[config.mk]
export PLATFORM = ihp-sg13g2
export DESIGN_NAME = seg_display_reader
export DESIGN_NICKNAME = d
export VERILOG_FILES = /design/src/rtl/seg_display_reader.sv
export SDC_FILE = /design/constraint.sdc
export NUM_CORES = 1
export LEC_CHECK = 0
export BUFFER_PORTS_ARGS = -buffer_cell sg13g2_buf_1
export CAP_MARGIN = 5
export CORE_MARGIN = 22
export CORE_UTILIZATION = 50
export CTS_CLUSTER_DIAMETER = 60
export DETAILED_ROUTE_END_ITERATION = 6
export PLACE_DENSITY = 0.75
export SLEW_MARGIN = 20
export SYNTH_ARGS = -nofsm -noshare
export SYNTH_HDL_FRONTEND = slang
export SYNTH_SLANG_ARGS = --single-unit
[constraint.sdc]
create_clock -name clk -period 2.8 [get_ports clk]
set_input_delay 0.56 -clock clk [delete_from_list [all_inputs] [get_ports clk]]
set_output_delay 0.56 -clock clk [all_outputs]
set_load 0.005 [all_outputs]
[src/rtl/seg_display_reader.sv]
// Reads a 7-segment bus (g..a) back to a 4-bit value once it has held still; SEG_READER_ALT_GLYPHS_EN adds alternate 7/9 glyphs.
// Latency: STABLE_CYCLES edges after capture; out_valid holds until out_ready, with changes seen meanwhile judged afterwards.
module seg_display_reader #(
   parameter int STABLE_CYCLES = 4
) (
   input  logic       clk,
   input  logic       reset,
   input  logic [6:0] segments_in,
   input  logic       out_ready,
   output logic [3:0] floor_number,
   output logic       out_valid,
   output logic       pattern_error
);

   localparam int CW = $clog2(STABLE_CYCLES + 1);
   localparam logic [CW-1:0] CNT_MAX = CW'(STABLE_CYCLES);
   localparam logic [CW-1:0] CNT_THR = CW'(STABLE_CYCLES - 1);

   typedef enum logic [1:0] {
      SETTLE  = 2'd0,
      STEADY  = 2'd1,
      PRESENT = 2'd2
   } state_t;

   state_t        state_q, state_d;
   logic [6:0]    seg_q, seg_d;
   logic [6:0]    last_pat_q, last_pat_d;
   logic [CW-1:0] cnt_q, cnt_d;
   logic [3:0]    floor_number_q, floor_number_d;
   logic          out_valid_q, out_valid_d;
   logic          pattern_error_q, pattern_error_d;
   logic          glyph_ok;
   logic [3:0]    glyph_val;
   logic          stable;

   always_comb begin
      glyph_ok  = 1'b1;
      glyph_val = 4'h0;
      case (seg_q)
         7'h3F: glyph_val = 4'h0;
         7'h06: glyph_val = 4'h1;
         7'h5B: glyph_val = 4'h2;
         7'h4F: glyph_val = 4'h3;
         7'h66: glyph_val = 4'h4;
         7'h6D: glyph_val = 4'h5;
         7'h7D: glyph_val = 4'h6;
         7'h07: glyph_val = 4'h7;
         7'h7F: glyph_val = 4'h8;
         7'h6F: glyph_val = 4'h9;
         7'h77: glyph_val = 4'hA;
         7'h7C: glyph_val = 4'hB;
         7'h39: glyph_val = 4'hC;
         7'h5E: glyph_val = 4'hD;
         7'h79: glyph_val = 4'hE;
         7'h71: glyph_val = 4'hF;
`ifdef SEG_READER_ALT_GLYPHS_EN
         7'h67: glyph_val = 4'h9;
         7'h27: glyph_val = 4'h7;
`endif
         default: glyph_ok = 1'b0;
      endcase
   end

   // Decision point: bus matches the held sample for STABLE_CYCLES edges since capture
   assign stable = (segments_in == seg_q) && (cnt_q >= CNT_THR);

   always_comb begin
      seg_d           = seg_q;
      cnt_d           = cnt_q;
      last_pat_d      = last_pat_q;
      floor_number_d  = floor_number_q;
      out_valid_d     = out_valid_q;
      pattern_error_d = 1'b0;
      state_d         = state_q;

      if (segments_in != seg_q) begin
         seg_d = segments_in;
         cnt_d = '0;
      end else if (cnt_q < CNT_MAX) begin
         cnt_d = cnt_q + CW'(1);
      end

      case (state_q)
         SETTLE: begin
            if (stable) begin
               state_d = STEADY;
               if (seg_q == last_pat_q) begin
                  state_d = STEADY;
               end else if (seg_q == 7'h00) begin
                  last_pat_d = 7'h00;
               end else if (glyph_ok) begin
                  last_pat_d     = seg_q;
                  floor_number_d = glyph_val;
                  out_valid_d    = 1'b1;
                  state_d        = PRESENT;
               end else begin
                  last_pat_d      = seg_q;
                  pattern_error_d = 1'b1;
               end
            end
         end
         STEADY: begin
            if (segments_in != seg_q) state_d = SETTLE;
         end
         PRESENT: begin
            if (out_ready) begin
               out_valid_d = 1'b0;
               state_d     = SETTLE;
            end
         end
         default: state_d = SETTLE;
      endcase
   end

   always_ff @(posedge clk or posedge reset) begin
      if (reset) begin
         state_q         <= SETTLE;
         seg_q           <= '0;
         cnt_q           <= '0;
         last_pat_q      <= '0;
         floor_number_q  <= '0;
         out_valid_q     <= 1'b0;
         pattern_error_q <= 1'b0;
      end else begin
         state_q         <= state_d;
         seg_q           <= seg_d;
         cnt_q           <= cnt_d;
         last_pat_q      <= last_pat_d;
         floor_number_q  <= floor_number_d;
         out_valid_q     <= out_valid_d;
         pattern_error_q <= pattern_error_d;
      end
   end

   assign floor_number  = floor_number_q;
   assign out_valid     = out_valid_q;
   assign pattern_error = pattern_error_q;

endmodule

==> impl_results.md, run 1 <==
- Crit-path max FO: 7
- Fillers: 303
- Initial Utilization: 51.2%
- Antenna viol nets, final: 0
- Hold Startpoint: out_valid
- Max-slew headroom: 88.3%
- Finished Cell Area: 2730 sq um
- Clock skew: 0.00459 ns
- Area growth, synth to finish: 2.38%
- CTS Buf Count: 5
- Diodes inserted: 0
- Post-synth net total: 161
- Die ar.: 13700 sq um
- WL Metal3: 1650 microns
- Final Cycle Share: 57.1%
- Routed length on Metal4: 81 microns
- Non-filler cells, final: 169
- Crit path arrival time: 1.67 ns
- RD Place Congestion: 0.504
- H-tree levels: 2
- Vias per std cell: 6.25
- Crit-path max cell delay: 0.23 ns
- Tap cells: 0
- Yosys reg bits: 25
- Worst vdd ir: 1180 uV
- CP Capture Type: flip-flop
- Row cnt: 19
- CTS tree: built
- Largest net degree at the start of global routing: 9
- Overall power consumption: 0.670 mW
- DR pass1 iterations: 4
- Pwr/cell area: 246 nW/um^2
- Hpwl dp: 3100 microns
- Post-layout worst setup margin: 1.20 ns
- Clk Latency, worst-skew pair: 0.19 ns
- Status: complete, no violations
- Leak: 165 nW
- Worst Path Class, Setup: primary input to flip-flop
- Critical-path cell list: buf_1 > xor2_1 > nor4_2 > nand3_1 > nor2_2 > and2_1 > mux2_1
- Die W: 117 microns
- Post-Route Setup TNS: 0 ns
- Worst slack, placed: 0.971 ns
- Fraction of layout instances using a drive strength above 1: 5.92%
- CTS root buf: buf_4
- Top-Level Pins: 16
- First-pass GRT wire length: 6330 microns
- Unique masters post-synth: 28
- Core Area: 5210 sq um
- WP buf/inv: 1
- DRT iter0 DRCs: 88
- Max Cap Violations: 0
- FMAX: 626 MHz
- Post-Syn Area: 2660 sq um
- Final #Nets: 178
- CTS resizes: 0
- # hold bufs at CTS: 0
- WHS: 0.315 ns
- Slowest cell on the critical path: nand3_1
- Critical path origin: segments_in[5]
- Hold Vio Cnt, Final: 0
- Port bufs: 15
- Commonest non-fill, non-tap cells in the layout: dfrbpq_1, buf_1, nand2_1
- Top delay family on crit path: simple AND/OR/NAND/NOR gates
- Mapped Avg Cell Area: 17.6 sq um
- Req. time, crit path: 2.87 ns
- Total Wirelength: 3730 microns
- DR vias: 1057
- Post-CTS Setup Bufs: 0
- Startpoint Class: primary input
- Tot GR Track Use: 4.00%
- Final Max Tran Viols: 0
- Placement Cell Area: 2640 sq um
- Clock Pin Slew Worst Setup and Hold Paths: 0.04 ns
- Hold crit path type: flip-flop to flip-flop
- Max-fanout violation count: 0
- DRC: 0
- Number of synthesis warnings: 1
- Die H: 117 microns
- Cell count after placement: 161
- Worst R2R Start: seg_q[1]
- Flop2flop setup slack: 1.34 ns
- Minimum clock period: 1.60 ns
- Layout Utilization: 52.4%
- Final setup viols: 0
- Wire length per cell: 22.0 microns
- Clock Tree Buf Depth: 2
- Initial antenna violation count: 0
- Sequential fraction of the synthesis area: 46.0%
- WL Metal2: 1990 microns
- # clock sinks: 25
- Syn Inst Count: 151
- Vias in the first global route: 1097
- Gr ovfl total: 0
- Tightest Pin Transition: 0.292 ns
- RSZ-0062 raised after global routing: no
[layer usage]
metal	track usage, %	up-vias	share of wire (%)
Metal5	0	-	0
Metal4	0	0	2.2
Metal3	6.15	22	44
Metal2	10.4	468	53
Metal1	-	567	-
[logic make-up (layout without fill, tap and decap cells)]
family | count (synthesis) | in the layout | share of synthesized area [%]
AOI/OAI and AO/OA | 16 | 16 | 6.12
muxes | 11 | 11 | 7.49
buffers and inverters | 21 | 39 | 8.99
xor gates and xnor gates | 17 | 17 | 9.27
and+or+nand+nor | 61 | 61 | 22.1
DFF | 25 | 25 | 46.0
[registers in the layout, summed over array words and instances, names as in the netlist]
register / flops
state_q: 2
pattern_error: 1
seg_q: 7
last_pat_q: 7
out_valid: 1
cnt_q: 3
floor_number: 4
[worst register-to-register path, stage by stage, from the launching register on]
cell,delay [ns]
dfrbpq_1,0.28
buf_1,0.22
nor4_2,0.09
a22oi_1,0.14
nand4_1,0.31
nand2b_2,0.13
mux2_1,0.18
[path summary, 6_finish.rpt]
path / endpoint / depth (start not counted)
min in group asynchronous: last_pat_q[1] / 2
setup / recovery: last_pat_q[0] / 7
hold reg to reg: out_valid / 2
max in group asynchronous: state_q[1] / 4
hold / removal: out_valid / 2
setup reg to reg: floor_number[3] / 6
[report_power, final]
group          internal [mW]  total [mW]  switching (mW)
clock                 0.0691       0.140          0.0709
sequential             0.481       0.487         0.00567
combinational         0.0178      0.0428          0.0250
[synth_stat cells]
library cell,count,area share [%]
dfrbpq_1,25,46
nand2_1,12,3.3
mux2_1,11,7.5
nor2b_1,10,3.4
xor2_1,10,5.5
nor2_1,8,2.2
buf_1,7,1.9
nor3_1,7,2.4
xnor2_1,7,3.8
a22oi_1,6,2.4
inv_1,6,1.2
o21ai_1,6,2.0
buf_8,5,4.4
nand3_1,4,1.4
nand4_1,4,1.6
nor4_1,4,1.6
nor4_2,3,2.5
a21o_1,2,0.95
a21oi_1,2,0.68
and2_1,2,0.68
buf_4,2,1.1
or2_1,2,0.68
buf_2,1,0.34
nand2b_2,1,0.55
nand3b_1,1,0.48
nor2_2,1,0.41
or3_1,1,0.48
or4_1,1,0.55
[cell type report]
| class | instances | area (sq um) | area share, % |
|---|---|---|---|
| flip-flops and latches | 25 | 1220 | 44.9 |
| multi-input cells | 105 | 1200 | 44.0 |
| repair buffers | 25 | 181 | 6.65 |
| clock buffers | 5 | 72.6 | 2.66 |
| inverters | 6 | 32.7 | 1.20 |
| clock inverters | 3 | 16.3 | 0.599 |
(Power assumes the default switching activity.)
==> inputs of run 2 (changes only) <==
==> constraint.sdc (replaced) <==
create_clock -name clk -period 1.5 [get_ports clk]
set_input_delay 0.3 -clock clk [delete_from_list [all_inputs] [get_ports clk]]
set_output_delay 0.3 -clock clk [all_outputs]
set_load 0.005 [all_outputs]
==> run 2 against run 1 <==
  * Sequential power is 86% higher
  * Setup slack worse by 1.1 ns
  * Wire length is 4.9% higher
  * Clock-buffer cell count stayed put
  * Core utilization is 1.1 points higher
  * First-iteration DRC count is 5.7% lower
  * Clock skew is 0.00090 ns higher
  * Global-route usage is 0.24 points higher
  * Register-to-register slack worse by 1.2 ns
  * Sequential share of layout area is 0.91 points lower
  * Largest cell class unchanged
  * Highest routed layer unchanged
==> impl_results.md, run 2 (synthesized netlist as in run 1, its figures left out) <==
- Status: complete, no violations
- Port bufs: 15 (unchanged)
- Wire length per cell: 22.5 microns (+1.8%)
- Hold Vio Cnt, Final: 0 (unchanged)
- Top delay family on crit path: simple AND/OR/NAND/NOR gates
- CP Capture Type: flip-flop
- Leak: 166 nW (+0.61%)
- Antenna viol nets, final: 0 (unchanged)
- Crit-path max FO: 8 (+1)
- Die W: 117 microns (unchanged)
- Worst slack, placed: 0.0365 ns (-0.935 ns)
- Clock Pin Slew Worst Setup and Hold Paths: 0.05 ns (about the same)
- Area growth, synth to finish: 4.50%
- Overall power consumption: 1.26 mW (+89%)
- Diodes inserted: 0 (unchanged)
- Clk Latency, worst-skew pair: 0.19 ns (about the same)
- H-tree levels: 2 (unchanged)
- FMAX: 734 MHz
- Post-Route Setup TNS: 0 ns (unchanged)
- Vias per std cell: 6.30 (+0.80%)
- RSZ-0062 raised after global routing: no
- Die H: 117 microns (unchanged)
- Flop2flop setup slack: 0.14 ns (-1.20 ns)
- WHS: 0.203 ns (-0.112 ns)
- Post-layout worst setup margin: 0.137 ns (-1.06 ns)
- Slowest cell on the critical path: nand4_1
- Hold Startpoint: segments_in[6]
- # clock sinks: 25 (unchanged)
- Hold Path Depth: 1 (-1)
- Max Cap Violations: 0 (unchanged)
- Hold path endpoint: seg_q[6]
- Commonest non-fill, non-tap cells in the layout: buf_1, dfrbpq_1, nand2_1
- Max-slew headroom: 89.1% (+0.79 points)
- Gr ovfl total: 0 (unchanged)
- Pwr/cell area: 454 nW/um^2 (+85%)
- Critical-path cell list: buf_2 > nand2_1 > or2_1 > a21o_1 > nand4_1 > nand2b_2 > mux2_1
- DRT iter0 DRCs: 83 (-5.7%)
- Worst vdd ir: 3470 uV (+190%)
- RD Place Congestion: 0.513 (+1.8%)
- Total Wirelength: 3910 microns (+4.9%)
- WP buf/inv: 1 (unchanged)
- Crit-path max cell delay: 0.26 ns (+0.03 ns)
- Core Area: 5210 sq um (unchanged)
- DR vias: 1097 (+3.8%)
- Largest net degree at the start of global routing: 9 (unchanged)
- DR pass1 iterations: 4 (unchanged)
- Initial antenna violation count: 0 (unchanged)
- Startpoint Class: flip-flop
- Tap cells: 0 (unchanged)
- Clock Tree Buf Depth: 2 (unchanged)
- Worst Path Class, Setup: flip-flop to flip-flop
- Row cnt: 19 (unchanged)
- Hold crit path type: primary input to flip-flop
- FF-to-FF End: floor_number[1]
- DRC: 0 (unchanged)
- CTS Buf Count: 5 (unchanged)
- First-pass GRT wire length: 6690 microns (+5.7%)
- Clock skew: 0.00549 ns (+0.000895 ns)
- Worst R2R Start: seg_q[1]
- Non-filler cells, final: 174 (+3.0%)
- Top-Level Pins: 16 (unchanged)
- Req. time, crit path: 1.57 ns (-1.30 ns)
- Vias in the first global route: 1151 (+4.9%)
- Final Max Tran Viols: 0 (unchanged)
- Minimum clock period: 1.36 ns
- Worst r2r path cells: 7 (+1)
- Die ar.: 13700 sq um (unchanged)
- Commonest non-fill, non-tap cell in the layout: buf_1
- Hpwl dp: 3130 microns (+1.1%)
- Crit path arrival time: 1.44 ns (-0.23 ns)
- CTS tree: built
- CTS root buf: buf_4
- Tot GR Track Use: 4.24% (+0.24 points)
- Final #Nets: 183 (+2.8%)
- Fraction of layout instances using a drive strength above 1: 9.20% (+3.3 points)
- Initial Utilization: 51.2% (unchanged)
- Max-fanout violation count: 0 (unchanged)
- Final setup viols: 0 (unchanged)
- Final Cycle Share: 90.9%
- Tightest Pin Transition: 0.273 ns (-0.0198 ns)
- Cell count after placement: 165 (+2.5%)
run 2: cell types whose count changed in the layout (fill, tap and decap cells not counted):
cell,before,now
and2_1,2,1
and2_2,0,1
nor4_2,3,4
buf_1,25,26
buf_2,0,4
nor4_1,4,3
run 2: report_power, final:
| part | total, mW | switching [mW] | internal [mW] |
|---|---|---|---|
| Clock | 0.269 | 0.139 | 0.129 |
| Sequential | 0.907 | 0.0100 | 0.897 |
| Combinational | 0.0868 | 0.0505 | 0.0363 |
| Total | 1.26 | 0.200 | 1.06 |
run 2: layer usage:
layer | vias to the layer above | track usage (%) | wire length, microns
Metal5 | - | 0 | 0
Metal4 | 0 | 0 | 68
Metal3 | 26 | 7.00 | 1800
Metal2 | 496 | 10.4 | 2040
Metal1 | 575 | - | -
run 2: layout make-up:
class	count	area (sq um)
inverters	6	32.7
multi-input cells	105	1210
clock inverters	3	16.3
repair buffers	30	225
flip-flops and latches	25	1220
fillers	277	2420
clock buffers	5	72.6
run 2: how the worst max path moves through the flow:
stage	start	to	slack, ns	cells past startpoint
floorplan	segments_in[3]	last_pat_q[6]	0.22	7
finish	seg_q[1]	floor_number[1]	0.14	7
detailed placement	segments_in[3]	last_pat_q[5]	0.04	7
CTS	seg_q[3]	last_pat_q[5]	0.10	6
global placement	segments_in[3]	last_pat_q[3]	0.09	7
global route	seg_q[3]	floor_number[3]	0.007	6
run 2: metrics by stage:
step                util [%]  instance area, sq um
floorplan                  -                  2660
global placement        51.4                  2670
detailed placement      51.4                  2670
CTS                     53.1                  2760
global route            53.5                  2780
finish                  53.5                  2780
run 2: what timing repair did:
item / in CTS / in global routing
hold buffers: 0 / 0
setup buffers: 0 / 1
endpoints found under the setup margin: 0 / 10
resized for setup: 0 / 2
==> inputs of run 3 (changes only) <==
--- a/config.mk
+++ b/config.mk
@@ -8,10 +8,11 @@
 export BUFFER_PORTS_ARGS = -buffer_cell sg13g2_buf_1
 export CAP_MARGIN = 5
 export CORE_MARGIN = 22
-export CORE_UTILIZATION = 50
+export CORE_UTILIZATION = 58
 export CTS_CLUSTER_DIAMETER = 60
 export DETAILED_ROUTE_END_ITERATION = 6
-export PLACE_DENSITY = 0.75
+export MAX_ROUTING_LAYER = Metal4
+export PLACE_DENSITY = 0.84
 export SLEW_MARGIN = 20
 export SYNTH_ARGS = -nofsm -noshare
 export SYNTH_HDL_FRONTEND = slang
==> run 3 against run 2 <==
  * Non-clock buffer count grew 1
  * Sequential power is essentially flat
  * Worst hold slack lost 0.024 ns
  * Critical path type unchanged
  * Via count grew 2.1%
  * Highest routed layer unchanged
  * Design area shrank 0.46%
  * Clock-buffer cell count is the same
  * Total power shrank 4.7%
  * Clock skew grew 0.0079 ns
  * Critical path depth is the same
  * Sequential share of layout area grew 0.59 points
  * Sequential cell count is the same
==> impl_results.md, run 3 (synthesized netlist as in run 1, its figures left out) <==
- Status: complete, no violations
- Non-filler cells, final: 175 (+0.57%)
- Max Cap Violations: 0 (unchanged)
- Core Area: 4350 sq um (-16%)
- # clock sinks: 25 (unchanged)
- Clock power share: 17.7% (-3.6 points)
- Tightest Pin Transition: 0.268 ns (-0.00453 ns)
- Largest net degree at the start of global routing: 9 (unchanged)
- Tot GR Track Use: 6.60% (+2.4 points)
- Fraction of layout instances using a drive strength above 1: 11.4% (+2.2 points)
- Fillers: 227 (-18%)
- Gr ovfl total: 0 (unchanged)
- Die ar.: 12500 sq um (-8.7%)
- Max-fanout violation count: 0 (unchanged)
- Clk Latency, worst-skew pair: 0.21 ns (+0.02 ns)
- Crit-path max cell delay: 0.28 ns (+0.02 ns)
- CTS root buf: buf_2
- Port bufs: 15 (unchanged)
- DR pass1 iterations: 4 (unchanged)
- Antenna viol nets, final: 0 (unchanged)
- Critical-path cell list: buf_1 > nor2b_1 > nor2b_1 > a22oi_1 > nand4_1 > and2_1 > nor4_1
- P_sw: 0.199 mW (-0.47%)
- Commonest non-fill, non-tap cells in the layout: buf_1, dfrbpq_1, nand2_1
- Final Max Tran Viols: 0 (unchanged)
- Clock Pin Slew Worst Setup and Hold Paths: 0.08 ns (+0.03 ns)
- Area growth, synth to finish: 4.02%
- Initial antenna violation count: 0 (unchanged)
- Leak: 110 nW (-34%)
- Crit path arrival time: 1.42 ns (-0.02 ns)
- H-tree levels: 2 (unchanged)
- Initial Utilization: 61.2% (+10 points)
- Flop pwr share: 75.4% (+3.5 points)
- RD Place Congestion: 0.591 (+15%)
- Layout Utilization: 63.7% (+10 points)
- Pwr/cell area: 434 nW/um^2 (-4.3%)
- Commonest non-fill, non-tap cell in the layout: buf_1
- WL Metal2: 2170 microns (+6.6%)
- Crit-path max FO: 6 (-2)
- Most frequent cell on the critical path: nor2b_1
- DRT iter0 DRCs: 58 (-30%)
- # hold bufs at CTS: 0 (unchanged)
- Register area: 1240 sq um (+0.89%)
- Routed length on Metal4: 133 microns (+96%)
- Post-layout worst setup margin: 0.140 ns (+0.00232 ns)
- Worst slack, placed: 0.0690 ns (+0.0326 ns)
- Clock skew: 0.0134 ns (+0.00786 ns)
- DR vias: 1120 (+2.1%)
- Post-Route Setup TNS: 0 ns (unchanged)
- Cell count after placement: 166 (+0.61%)
- Power Internal: 1.00 mW (-5.5%)
- Switching Share: 16.5% (+0.71 points)
- Die W: 112 microns (-4.5%)
- Final #Nets: 184 (+0.55%)
- CTS Buf Count: 5 (unchanged)
- WL Metal3: 1710 microns (-5.1%)
- Multi-input logic area: 1210 sq um (-0.15%)
- Minimum clock period: 1.36 ns (-0.00232 ns)
- First-pass GRT wire length: 6600 microns (-1.4%)
- CP Capture Type: flip-flop
- Comb pwr share: 6.9% (about the same)
- Final Cycle Share: 90.7% (-0.15 points)
- Tap cells: 0 (unchanged)
- RSZ-0062 raised after global routing: no
- Max-slew headroom: 89.3% (+0.18 points)
- Hold crit path type: primary input to flip-flop
- Clock Tree Buf Depth: 2 (unchanged)
- Hold Vio Cnt, Final: 0 (unchanged)
- FMAX: 735 MHz (+0.17%)
- Hpwl dp: 3160 microns (+0.88%)
- Wire length per cell: 22.9 microns (+2.2%)
- DRC: 0 (unchanged)
- Row cnt: 17 (-2)
- Die H: 112 microns (-4.5%)
- CTS tree: built
- Worst vdd ir: 2940 uV (-15%)
- Total Wirelength: 4020 microns (+2.8%)
- Diodes inserted: 0 (unchanged)
- Vias in the first global route: 1139 (-1.0%)
- Top-Level Pins: 16 (unchanged)
- Startpoint Class: flip-flop
- Slowest cell on the critical path: nand4_1
- Req. time, crit path: 1.56 ns (about the same)
- Final setup viols: 0 (unchanged)
- Overall power consumption: 1.20 mW (-4.7%)
- Vias per std cell: 6.40 (+1.5%)
- Worst Path Class, Setup: flip-flop to flip-flop
## run 3: cell types whose count changed in the layout (fill, tap and decap cells not counted), moves of 3 or more
cell and change:
buf_1 +3, dfrbpq_1 -6, buf_4 -5, dfrbpq_2 +6, buf_2 +3
## run 3: final timing paths
path,cells after the start,slack [ns],endpoint,from
hold reg to reg,1,0.32,floor_number[2],floor_number[2]
min in group asynchronous,2,0.43,cnt_q[2],reset
setup / recovery,7,0.14,state_q[0],seg_q[4]
hold / removal,1,0.18,seg_q[5],segments_in[5]
max in group asynchronous,3,0.78,floor_number[2],reset
setup reg to reg,7,0.14,state_q[0],seg_q[4]
## run 3: power by group through the flow
| stage | logic [mW] | clock network (mW) | registers (mW) |
|---|---|---|---|
| final | 0.0830 | 0.213 | 0.907 |
| after global routing | 0.0918 | 0.239 | 0.907 |
| after CTS | 0.0804 | 0.217 | 0.903 |
| after detailed placement | 0.0802 | 0 | 0.922 |
| after global placement | 0.0776 | 0 | 0.922 |
| after floorplan | 0.0772 | 0 | 0.914 |
## run 3: through the flow
stage | instance area, sq um | hold WS (ns)
3_5_place_dp | 2680 | 0.306
6_report | 2770 | 0.179
4_1_cts | 2740 | 0.173
2_1_floorplan | 2660 | 0.283
5_1_grt | 2770 | 0.160
3_3_place_gp | 2680 | 0.294
## run 3: timing repair
| action | in CTS | in global routing |
|---|---|---|
| endpoints found under the setup margin | 0 | 7 |
| setup buffers | 0 | 1 |
| gates resized for setup | 0 | 8 |
## run 3: worst max-delay path: cells and delay by family (launching register included)
| family | cells | cell delay, ns |
|---|---|---|
| AOI/OAI and AO/OA | 1 | 0.12 |
| buffers and inverters | 1 | 0.11 |
| DFF | 1 | 0.24 |
| and+or+nand+nor | 5 | 0.74 |
## run 3: cell type report
cell class                 instances  area share (%)
inverter                           6            1.24
clock buffer                       5            1.64
sequential                        25            44.6
clock inverter                     3           0.589
multi-input combinational        105            43.7
timing repair buffer              31            8.25
## run 3: per-layer routing
layer / track usage [%] / up-vias / share of wire (%)
Metal1: - / 576 / -
Metal2: 12.2 / 512 / 54
Metal3: 7.24 / 32 / 43
Metal4: 0.155 / 0 / 3.3
Metal5: - / - / 0
